--- config.mk ---
export PLATFORM = asap7
export DESIGN_NAME = hwpe_stream_merge_buffered
export DESIGN_NICKNAME = d
export VERILOG_FILES = /design/src/rtl/hwpe_stream_merge_buffered.sv
export SDC_FILE = /design/constraint.sdc
export NUM_CORES = 1
export LEC_CHECK = 0
export ABC_AREA = 0
export BUFFER_PORTS_ARGS = -buffer_cell BUFx2_ASAP7_75t_R
export CORE_MARGIN = 1.2
export CORE_UTILIZATION = 33
export CORNER = TC
export CTS_CLUSTER_DIAMETER = 20
export DETAILED_ROUTE_END_ITERATION = 6
export PLACE_DENSITY = 0.6
export SLEW_MARGIN = 5
export SYNTH_ARGS = -nofsm -noshare
export SYNTH_HDL_FRONTEND = slang
export SYNTH_SLANG_ARGS = --single-unit
export TNS_END_PERCENT = 20
--- constraint.sdc ---
# times in ps, capacitances in fF
create_clock -name clk_i -period 300 [get_ports clk_i]
set_clock_uncertainty 5 [all_clocks]
set_input_delay 75 -clock clk_i [delete_from_list [all_inputs] [get_ports clk_i]]
set_output_delay 75 -clock clk_i [all_outputs]
set_load 5 [all_outputs]
--- src/rtl/hwpe_stream_merge_buffered.sv ---
`default_nettype none
// ============================================================================
// hwpe_stream_merge_buffered: per-lane FIFOs merged into one wide stream.
// Revision: 1.0
// ============================================================================
module hwpe_stream_merge_buffered #(
  parameter int unsigned DATA_WIDTH_IN  = 32,
  parameter int unsigned NB_IN_STREAMS  = 2,
  parameter int unsigned LANE_DEPTH     = 2,
  localparam int unsigned STRB_WIDTH_IN  = DATA_WIDTH_IN / 8,
  localparam int unsigned DATA_WIDTH_OUT = DATA_WIDTH_IN * NB_IN_STREAMS,
  localparam int unsigned STRB_WIDTH_OUT = DATA_WIDTH_OUT / 8
) (
  input  logic                                     clk_i,
  input  logic                                     rst_ni,
  input  logic                                     clear_i,
  input  logic [NB_IN_STREAMS-1:0]                 lane_en_i,
  input  logic [NB_IN_STREAMS-1:0]                 push_valid_i,
  output logic [NB_IN_STREAMS-1:0]                 push_ready_o,
  input  logic [NB_IN_STREAMS*DATA_WIDTH_IN-1:0]   push_data_i,
  input  logic [NB_IN_STREAMS*STRB_WIDTH_IN-1:0]   push_strb_i,
  output logic                                     pop_valid_o,
  input  logic                                     pop_ready_i,
  output logic [DATA_WIDTH_OUT-1:0]                pop_data_o,
  output logic [STRB_WIDTH_OUT-1:0]                pop_strb_o,
  output logic [NB_IN_STREAMS-1:0]                 lane_empty_o,
  output logic [31:0]                              beat_cnt_o
);

  localparam int unsigned CNT_W = $clog2(LANE_DEPTH + 1);
  localparam int unsigned PTR_W = (LANE_DEPTH > 1) ? $clog2(LANE_DEPTH) : 1;
  localparam logic [CNT_W-1:0] c_lane_full = CNT_W'(LANE_DEPTH);
  localparam logic [PTR_W-1:0] c_last_ptr  = PTR_W'(LANE_DEPTH - 1);

  logic                     w_pop_fire;
  logic [NB_IN_STREAMS-1:0] w_lane_empty;
  logic [NB_IN_STREAMS-1:0] w_lane_ok;
  logic [31:0]              r_beat_cnt;

  assign w_pop_fire = pop_valid_o & pop_ready_i;

  generate
    for (genvar i = 0; i < NB_IN_STREAMS; i++) begin : g_lane
      logic [DATA_WIDTH_IN-1:0] r_data_mem [LANE_DEPTH];
      logic [STRB_WIDTH_IN-1:0] r_strb_mem [LANE_DEPTH];
      logic [PTR_W-1:0]         r_wr_ptr;
      logic [PTR_W-1:0]         r_rd_ptr;
      logic [CNT_W-1:0]         r_cnt;
      logic                     w_push;
      logic                     w_pop;
      logic                     w_head_vis;

      // Ready depends only on local occupancy, never on pop_ready_i.
      assign push_ready_o[i] = (r_cnt != c_lane_full);
      assign w_push          = push_valid_i[i] & push_ready_o[i] & ~clear_i;
      assign w_pop           = w_pop_fire & lane_en_i[i] & ~clear_i;
      assign w_lane_empty[i] = (r_cnt == '0);
      assign w_lane_ok[i]    = ~lane_en_i[i] | ~w_lane_empty[i];
      assign w_head_vis      = lane_en_i[i] & ~w_lane_empty[i];

      always_ff @(posedge clk_i or negedge rst_ni) begin
        if (!rst_ni) begin
          r_wr_ptr <= '0;
          r_rd_ptr <= '0;
          r_cnt    <= '0;
        end else if (clear_i) begin
          r_wr_ptr <= '0;
          r_rd_ptr <= '0;
          r_cnt    <= '0;
        end else begin
          if (w_push) begin
            r_wr_ptr <= (r_wr_ptr == c_last_ptr) ? '0 : r_wr_ptr + PTR_W'(1);
          end
          if (w_pop) begin
            r_rd_ptr <= (r_rd_ptr == c_last_ptr) ? '0 : r_rd_ptr + PTR_W'(1);
          end
          if (w_push && !w_pop) begin
            r_cnt <= r_cnt + CNT_W'(1);
          end else if (!w_push && w_pop) begin
            r_cnt <= r_cnt - CNT_W'(1);
          end
        end
      end

      // Storage needs no reset: an empty lane never exposes its head.
      always_ff @(posedge clk_i) begin
        if (w_push) begin
          r_data_mem[r_wr_ptr] <= push_data_i[i*DATA_WIDTH_IN +: DATA_WIDTH_IN];
          r_strb_mem[r_wr_ptr] <= push_strb_i[i*STRB_WIDTH_IN +: STRB_WIDTH_IN];
        end
      end

      assign pop_data_o[i*DATA_WIDTH_IN +: DATA_WIDTH_IN] =
        w_head_vis ? r_data_mem[r_rd_ptr] : '0;
      assign pop_strb_o[i*STRB_WIDTH_IN +: STRB_WIDTH_IN] =
        w_head_vis ? r_strb_mem[r_rd_ptr] : '0;

`ifndef SYNTHESIS
      a_push_stable : assert property (@(posedge clk_i) disable iff (!rst_ni)
        (push_valid_i[i] && !push_ready_o[i]) |=>
          (!push_valid_i[i] ||
           ($stable(push_data_i[i*DATA_WIDTH_IN +: DATA_WIDTH_IN]) &&
            $stable(push_strb_i[i*STRB_WIDTH_IN +: STRB_WIDTH_IN]))))
        else $error("push lane %0d changed data while stalled", i);
`endif
    end
  endgenerate

  // An all-disabled mask would otherwise AND to 1 and emit empty beats.
  assign pop_valid_o  = (|lane_en_i) & (&w_lane_ok);
  assign lane_empty_o = w_lane_empty;
  assign beat_cnt_o   = r_beat_cnt;

  always_ff @(posedge clk_i or negedge rst_ni) begin
    if (!rst_ni) begin
      r_beat_cnt <= '0;
    end else if (clear_i) begin
      r_beat_cnt <= '0;
    end else if (w_pop_fire) begin
      r_beat_cnt <= r_beat_cnt + 32'd1;
    end
  end

`ifndef SYNTHESIS
  a_pop_stable : assert property (@(posedge clk_i) disable iff (!rst_ni)
    (pop_valid_o && !pop_ready_i && !clear_i) |=>
      ($stable(pop_data_o) && $stable(pop_strb_o)))
    else $error("pop data changed while stalled");

  a_lane_en_stable : assert property (@(posedge clk_i) disable iff (!rst_ni)
    (pop_valid_o && !pop_ready_i && !clear_i) |=> $stable(lane_en_i))
    else $error("lane_en_i changed while output valid");
`endif

endmodule
`default_nettype wire

==> metrics, run 1 <==
Cell Area, Synth=125 um2; final wirelength=2900 um; fmax=2.67 GHz; worst-margin pin slew=190 ps; slack of the critical path=-74.0 ps; clock sinks=184; M3 Routed Length=1390 um; Overflow after GRT=0; CP cell instances=BUFx6f > BUFx10 > OA211x2 > BUFx6f; final hold violation count=0; Routed WL per cell=1.99 um; row cnt=71; CP max-delay cell=DFFASRHQNx1; switching portion of total power=0.304; NetSw=816 uW; pin count of the biggest net entering global routing=74; WL M2=1180 um; RePlAce Congestion=0.543; static leakage=173 nW; most common cell after layout, fill and taps aside=BUFx2; max-cap violations=0; Final Util=0.456; NumNets Final=1,389; Slew Limit Fails=0; Crit. End Element=primary output; Multi-input gate area=59.7 um2; Clock transition at path regs=17 ps; initial core utilization=0.336; Comb pwr share=0.320; first drt pass iteration count=4; TritonCTS clock tree=built; ANT nets after route=0; Rel. slew slack=0.408; Max IR drop VDD=4.86 mV; die area=479 um2; share of cells above drive strength 1=0.438; Global Route Usage Sum=0.0702; non-filler cells, final=1,460; Int Power=1.86 mW; violations in the final reports=setup timing; Register Area=57.2 um2; Worst Path Required=220 ps; Post-DP HPWL=2010 um; kind of critical path=reg2out; Core Box Area=373 um2; Ant. Diodes=0; Post-Place Cells=1,346; Setup TNS Final=-5023 ps; FF+latch count, synth=184; CTS Buf Count=17; Ports=189; Worst-Skew Late Latency=87 ps; Buf/Inv on CP=3; WL M4=205 um; Most used DFF post-synth=DFFHQNx1; commonest cells after routing, fill and taps aside=BUFx2 (153), NOR2x1 (152), AO21x1 (149); WHS=7.94 ps; DIE WIDTH=21.9 um; DRT iter0 DRCs=146; CP max stage delay=80 ps; global-route wire length before repair=4350 um; Post-route DRC=0; Cell variety after synth=30; startpoint types=flop; vias in the first global route=8,584; final cycle utilization of the critical path=1.25; IO buf count=188; unrepaired setup endpoints after global routing=yes; clk root buf=BUFx4; Area Growth Syn to Fin=35.6%; post-layout min period=374 ps; Die Y=21.9 um; critical path arrival=294 ps; most used cell, CP=BUFx6f; final setup violation count=91; status=finished with violations; share of the yosys chip area belonging to registers=0.456; H-tree Lvls=4; Mapped Cells=972; Hold Crit Class=in2reg; ys async rst share=0.217; Yosys Warn Count=1; PwrDens=15,800 nW/um2; worst-path fanout max=18; Avg Synthesized Cell Area=0.129 um2; Sequential Power Share=0.451; Bufs on Longest Clock Path=2; via count=9,353; routed vias/inst=6.41; fill count=1,810; family with the most delay on the worst path=buffers and inverters; clock network fraction of design power=0.229
## Yosys cell counts (all sizes together), types with 2 or more instances
master,count,share of area
NOR2,154,0.11
AO21,151,0.11
DFFHQN,144,0.34
INV,118,0.041
NAND2,78,0.054
OA211,77,0.072
BUF,66,0.040
DFFASRHQN,40,0.12
AND2,29,0.020
OR3,25,0.017
XNOR2,21,0.027
OR4,14,0.012
AND3,12,0.0085
OR2,12,0.0084
OR5,9,0.0084
OAI21,8,0.0074
AND5,3,0.0028
OA21,3,0.0024
NOR3,2,0.0026
XOR2,2,0.0026
## path summary, 6_finish.rpt
| path | from | to | slack [ps] | cells after the start |
|---|---|---|---|---|
| min in group asynchronous | rst_ni | beat_cnt_o[17]$_DFFE_PN0P_ | 10 | 1 |
| setup / recovery | g_lane[1].r_rd_ptr$_DFFE_PN0P_ | pop_data_o[62] | -74 | 4 |
| hold reg to reg | g_lane[0].r_strb_mem[1][3]$_DFFE_PP_ | g_lane[0].r_strb_mem[1][3]$_DFFE_PP_ | 66 | 2 |
| hold / removal | push_data_i[43] | g_lane[1].r_data_mem[1][11]$_DFFE_PP_ | 8 | 2 |
| setup reg to reg | g_lane[1].r_cnt[0]$_DFFE_PN0P_ | beat_cnt_o[30]$_DFFE_PN0P_ | -17 | 7 |
| max in group asynchronous | rst_ni | beat_cnt_o[1]$_DFFE_PN0P_ | 227 | 1 |
## through the flow
step           power, mW  area (um2)  setup slack (ps)
2_1_floorplan       1.82         127             -23.3
3_3_place_gp        1.96         148             -21.5
3_5_place_dp        1.96         148             -27.9
4_1_cts             2.64         161             -77.4
5_1_grt             2.77         170             -88.5
6_report            2.68         170             -74.0
## repair_timing
| item | 4_1_cts | 5_1_grt |
|---|---|---|
| setup buffers | 5 | 4 |
| setup endpoints to repair | 107 | 132 |
| pin swaps | 22 | 47 |
| resized for setup | 239 | 118 |
| hold endpoints to repair | 33 | 81 |
| gates cloned | 2 | 9 |
| hold buffers | 21 | 45 |
## power by group through the flow
| stage | logic, mW | registers, mW | clock network, mW |
|---|---|---|---|
| finish | 0.858 | 1.21 | 0.613 |
| global route | 0.904 | 1.22 | 0.646 |
| CTS | 0.811 | 1.20 | 0.625 |
| detailed placement | 0.738 | 1.22 | 0 |
| global placement | 0.737 | 1.22 | 0 |
| floorplan | 0.609 | 1.21 | 0 |
## flip-flops by register name (all words and copies together) (netlist names)
name / flops
beat_cnt_o: 32
g_lane.r_cnt: 4
g_lane.r_data_mem: 128
g_lane.r_rd_ptr: 2
g_lane.r_strb_mem: 16
g_lane.r_wr_ptr: 2
## routing by layer
layer,global-route usage,part of all wire,vias up
M1,-,-,3795
M2,0.158,0.40,4992
M3,0.135,0.48,428
M4,0.0245,0.071,136
M5,0.0263,0.045,2
M6,0,0,0
M7,0,0,-
## final cells by class
class,instances,share of cell area
clock buffer,24,0.0292
clock inverter,4,0.00206
inverter,118,0.0333
multi-input combinational,603,0.351
sequential,184,0.336
tap,142,0.0244
tie,40,0.0103
timing repair buffer,345,0.213
## cell families (layout without fill, tap and decap cells)
kind of cell    after synthesis  count (layout)  synth area share
xor+xnor                     23              23            0.0296
buf+inv                     184             491            0.0812
simple gates                338             338             0.242
flops                       184             184             0.456
other cells                   1              40          0.000349
compound gates              242             242             0.191
No activity file was read; power rests on OpenSTA's default activity.
==> run 2: changes to the inputs <==
--- a/config.mk
+++ b/config.mk
@@ -12,7 +12,7 @@
 export CORNER = TC
 export CTS_CLUSTER_DIAMETER = 20
 export DETAILED_ROUTE_END_ITERATION = 6
-export PLACE_DENSITY = 0.6
+export PLACE_DENSITY = 0.58
 export SLEW_MARGIN = 5
 export SYNTH_ARGS = -nofsm -noshare
 export SYNTH_HDL_FRONTEND = slang
==> constraint.sdc (replaced) <==
# times in ps, capacitances in fF
create_clock -name clk_i -period 370 [get_ports clk_i]
set_clock_uncertainty 5 [all_clocks]
set_input_delay 92.5 -clock clk_i [delete_from_list [all_inputs] [get_ports clk_i]]
set_output_delay 92.5 -clock clk_i [all_outputs]
set_load 5 [all_outputs]
==> metrics, run 2 (synthesis results as in run 1) <==
die area=479 um2; placed cell area=144 um2; non-filler cells, final=1,350; Core Box Area=373 um2; Overflow after GRT=0; Ant. Diodes=0; ANT nets after route=0; Layout Cell Area excl Fill=157 um2; pin count of the biggest net entering global routing=74; Clock transition at path regs=20 ps; kind of critical path=reg2out; CP cell instances=BUFx24 > NAND2x1 > OA211x2 > BUFx6f; PwrDens=13,600 nW/um2; NumNets Final=1,275; startpoint types=flop; clock network fraction of design power=0.240; Worst-Skew Late Latency=87 ps; clock sinks=184; Max IR drop VDD=4.54 mV; reg2reg path depth=6; Bufs on Longest Clock Path=2; Rel. slew slack=0.387; max reg flops=128; Area Growth Syn to Fin=25.1%; cts hold-fix bufs=0; final hold violation count=0; Final Util=0.421; Routed WL per cell=2.00 um; Comb pwr share=0.304; final wirelength=2700 um; Sequential Power Share=0.455; CTS Buf Count=17; Ports=189; first drt pass iteration count=4; Post-Place Cells=1,310; Post-route DRC=0; Int Power=1.47 mW; H-tree Lvls=4; status=finished with violations; worst-path fanout max=73; final cycle utilization of the critical path=1.11; row cnt=71; IO buf count=188; most common cell after layout, fill and taps aside=NOR2x1; unrepaired setup endpoints after global routing=yes; max-cap violations=0; Global Route Usage Sum=0.0692; Worst Path Required=273 ps; TritonCTS clock tree=built; RePlAce Congestion=0.548; slack of the critical path=-39.8 ps; final setup violation count=73; critical path arrival=312 ps; DIE WIDTH=21.9 um; share of cells above drive strength 1=0.344; Post-DP HPWL=1960 um; Slew Limit Fails=0; fmax=2.44 GHz; routed vias/inst=6.50; commonest cells after routing, fill and taps aside=NOR2x1 (152), AO21x1 (149), DFFHQNx1 (144); switching portion of total power=0.310; worst-margin pin slew=196 ps; clk root buf=BUFx4; Hold Crit Class=in2reg; initial core utilization=0.336; NetSw=659 uW; CP max-delay cell=DFFASRHQNx1; static leakage=147 nW; Largest Register=g_lane.r_data_mem; post-layout min period=410 ps; Die Y=21.9 um; DRT iter0 DRCs=163; Crit. End Element=primary output; hold depth=2; via count=8,774; vias in the first global route=8,207; global-route wire length before repair=4260 um; WHS=20.7 ps; violations in the final reports=setup timing; CP max stage delay=68 ps
## run 2: cell types whose count changed in the layout (fill, tap and decap cells not counted), moves of 6 or more
| cell | previous run | this run |
|---|---|---|
| NAND2x2 | 24 | 1 |
| BUFx6f | 100 | 83 |
| INVx2 | 18 | 1 |
| NAND2x1 | 54 | 77 |
| INVx1 | 92 | 118 |
| BUFx2 | 153 | 116 |
| INVx3 | 10 | 4 |
| BUFx3 | 69 | 23 |
| BUFx4f | 13 | 5 |
## run 2: critical path: cells and delay by family (launching register included)
kind                   cells  cell delay [ps]
AOI/OAI and AO/OA          1               33
and+or+nand+nor            1               31
buffers and inverters      2               60
DFF                        1               68
## run 2: cell type report
class | instances | area (um2)
tie cells | 40 | 1.75
clock inverters | 10 | 1.37
repair buffers | 231 | 24.4
fillers | 1846 | 216
multi-input cells | 603 | 58.1
clock buffers | 22 | 4.64
flip-flops and latches | 184 | 57.2
inverters | 118 | 5.16
well taps | 142 | 4.14
## run 2: worst paths after layout
| check | from | endpoint | slack (ps) |
|---|---|---|---|
| setup / recovery | g_lane[1].r_rd_ptr$_DFFE_PN0P_ | pop_data_o[32] | -40 |
| hold / removal | push_strb_i[2] | g_lane[0].r_strb_mem[0][2]$_DFFE_PP_ | 21 |
| setup reg to reg | beat_cnt_o[2]$_DFFE_PN0P_ | beat_cnt_o[24]$_DFFE_PN0P_ | 30 |
| hold reg to reg | g_lane[1].r_data_mem[1][20]$_DFFE_PP_ | g_lane[1].r_data_mem[1][20]$_DFFE_PP_ | 66 |
| max in group asynchronous | rst_ni | g_lane[1].r_wr_ptr$_DFFE_PN0P_ | 276 |
| min in group asynchronous | rst_ni | beat_cnt_o[25]$_DFFE_PN0P_ | 28 |
## run 2: routing by layer
metal	global-route usage	part of all wire	routed length (um)	vias to the layer above
M7	0	0	0	-
M2	0.157	0.42	1120	4679
M3	0.131	0.46	1250	375
M1	-	-	-	3572
M5	0.0293	0.055	148	4
M6	0	0	0	0
M4	0.0226	0.066	178	144
## run 2: repair_timing
item	4_1_cts	5_1_grt
pin swaps	24	22
cloned	4	0
gates resized for setup	206	31
endpoints found under the setup margin	73	73
setup buffers	4	0
## run 2: through the flow
step	TNS (ps)	power [mW]	setup WS (ps)
after floorplan	0	1.47	44.0
after global placement	0	1.58	16.9
after detailed placement	0	1.58	11.4
after CTS	-1324	2.14	-24.8
after global routing	-1853	2.20	-31.1
final	-1119	2.13	-39.8
## run 2: power by group through the flow
stage          logic (mW)  registers (mW)  clock network [mW]
6_report            0.647           0.969               0.512
5_1_grt             0.685           0.979               0.538
4_1_cts             0.645           0.970               0.522
3_5_place_dp        0.592           0.989                   0
3_3_place_gp        0.592           0.988                   0
2_1_floorplan       0.494           0.978                   0
==> run 3: changes to the inputs <==
==> constraint.sdc (replaced) <==
# times in ps, capacitances in fF
create_clock -name clk_i -period 510 [get_ports clk_i]
set_clock_uncertainty 5 [all_clocks]
set_input_delay 127.5 -clock clk_i [delete_from_list [all_inputs] [get_ports clk_i]]
set_output_delay 127.5 -clock clk_i [all_outputs]
set_load 5 [all_outputs]
==> metrics, run 3 (synthesis results as in run 1) <==
PwrDens=10,200 nW/um2; Worst-Skew Late Latency=88 ps; Final Util=0.397; max-cap violations=0; Max IR drop VDD=3.34 mV; startpoint types=flop; routed vias/inst=6.54; Die Y=21.9 um; CTS Buf Count=17; Rel. slew slack=0.325; WHS=55.3 ps; Post-DP HPWL=1880 um; cts hold-fix bufs=0; status=finished, final reports clean; fmax=2.04 GHz; commonest cells after routing, fill and taps aside=BUFx2 (190), NOR2x1 (154), AO21x1 (149); unrepaired setup endpoints after global routing=no; Worst Path Required=378 ps; Area Growth Syn to Fin=18.0%; ANT nets after route=0; Bufs on Longest Clock Path=2; post-layout min period=489 ps; Post-Place Cells=1,288; IO buf count=188; final setup violation count=0; Ant. Diodes=0; max reg flops=128; critical path arrival=357 ps; Post-route DRC=0; Overflow after GRT=0; non-filler cells, final=1,320; Layout Cell Area excl Fill=148 um2; DIE WIDTH=21.9 um; H-tree Lvls=4; final wirelength=2650 um; Routed WL per cell=2.00 um; share of cells above drive strength 1=0.324; kind of critical path=reg2out; global-route wire length before repair=4130 um; post_cts resized=0; Hold Crit Class=in2reg; Core Box Area=373 um2; most common cell after layout, fill and taps aside=BUFx2; pin count of the biggest net entering global routing=74; Clock transition at path regs=20 ps; die area=479 um2; clock sinks=184; initial core utilization=0.336; Crit. End Element=primary output; Global Route Usage Sum=0.0666; DRT iter0 DRCs=152; worst-margin pin slew=216 ps; fill count=1,872; placed cell area=142 um2; first drt pass iteration count=4; worst-path fanout max=45; NumNets Final=1,245; RePlAce Congestion=0.532; Largest Register=g_lane.r_data_mem; Slew Limit Fails=0; static leakage=123 nW; Setup TNS Final=0 ps; vias in the first global route=8,086; clk root buf=BUFx4; row cnt=71; final hold violation count=0; postcts setup bufs=0; Ports=189; TritonCTS clock tree=built; final cycle utilization of the critical path=0.960; via count=8,629
run 3: changes by cell type in the layout (fill, tap and decap cells not counted), moves of 2 or more:
cell	before	now
NOR2x2	2	0
BUFx3	23	5
INVx6	0	2
BUFx4f	5	0
BUFx6f	83	6
BUFx2	116	190
NOR2x1	152	154
run 3: worst max-delay path, stage by stage, from the launching register on:
cell and delay (ps):
DFFASRHQNx1 114, BUFx6f 53, NAND2x1 16, OA211x2 40, BUFx2 28
run 3: worst paths after layout:
check	startpoint	end	slack, ps	depth (start not counted)
min in group asynchronous	rst_ni	beat_cnt_o[25]$_DFFE_PN0P_	65	1
max reg2reg	beat_cnt_o[0]$_DFFE_PN0P_	beat_cnt_o[26]$_DFFE_PN0P_	143	5
max	g_lane[0].r_rd_ptr$_DFFE_PN0P_	pop_data_o[7]	21	4
min	push_data_i[61]	g_lane[1].r_data_mem[0][29]$_DFFE_PP_	55	2
max in group asynchronous	rst_ni	g_lane[1].r_rd_ptr$_DFFE_PN0P_	384	1
min reg2reg	g_lane[1].r_strb_mem[1][2]$_DFFE_PP_	g_lane[1].r_strb_mem[1][2]$_DFFE_PP_	67	2
run 3: layout make-up:
cell class / count / area, um2 / area share
Multi-Input combinational cell: 603 / 57.9 / 0.392
Sequential cell: 184 / 57.2 / 0.387
Timing Repair Buffer: 201 / 15.4 / 0.104
Inverter: 118 / 5.16 / 0.0349
Clock buffer: 23 / 5.03 / 0.0340
Tap cell: 142 / 4.14 / 0.0280
Tie cell: 40 / 1.75 / 0.0118
Clock inverter: 9 / 1.30 / 0.00878
run 3: stage by stage:
| step | setup slack [ps] | power (mW) |
|---|---|---|
| final | 20.6 | 1.51 |
| after global routing | 2.40 | 1.57 |
| after CTS | 18.0 | 1.52 |
| after detailed placement | 71.2 | 1.14 |
| after global placement | 74.5 | 1.14 |
| after floorplan | 138 | 1.07 |
run 3: power breakdown:
part           internal [mW]  switching (mW)  total, mW
clock                  0.218           0.171      0.389
combinational          0.217           0.201      0.417
sequential             0.608          0.0978      0.706
run 3: routing by layer:
metal | share of wire | routed length [um] | track usage
M2 | 0.41 | 1100 | 0.150
M3 | 0.46 | 1220 | 0.126
M4 | 0.073 | 194 | 0.0262
M5 | 0.049 | 129 | 0.0245
M6 | 0 | 0 | 0
M7 | 0 | 0 | 0
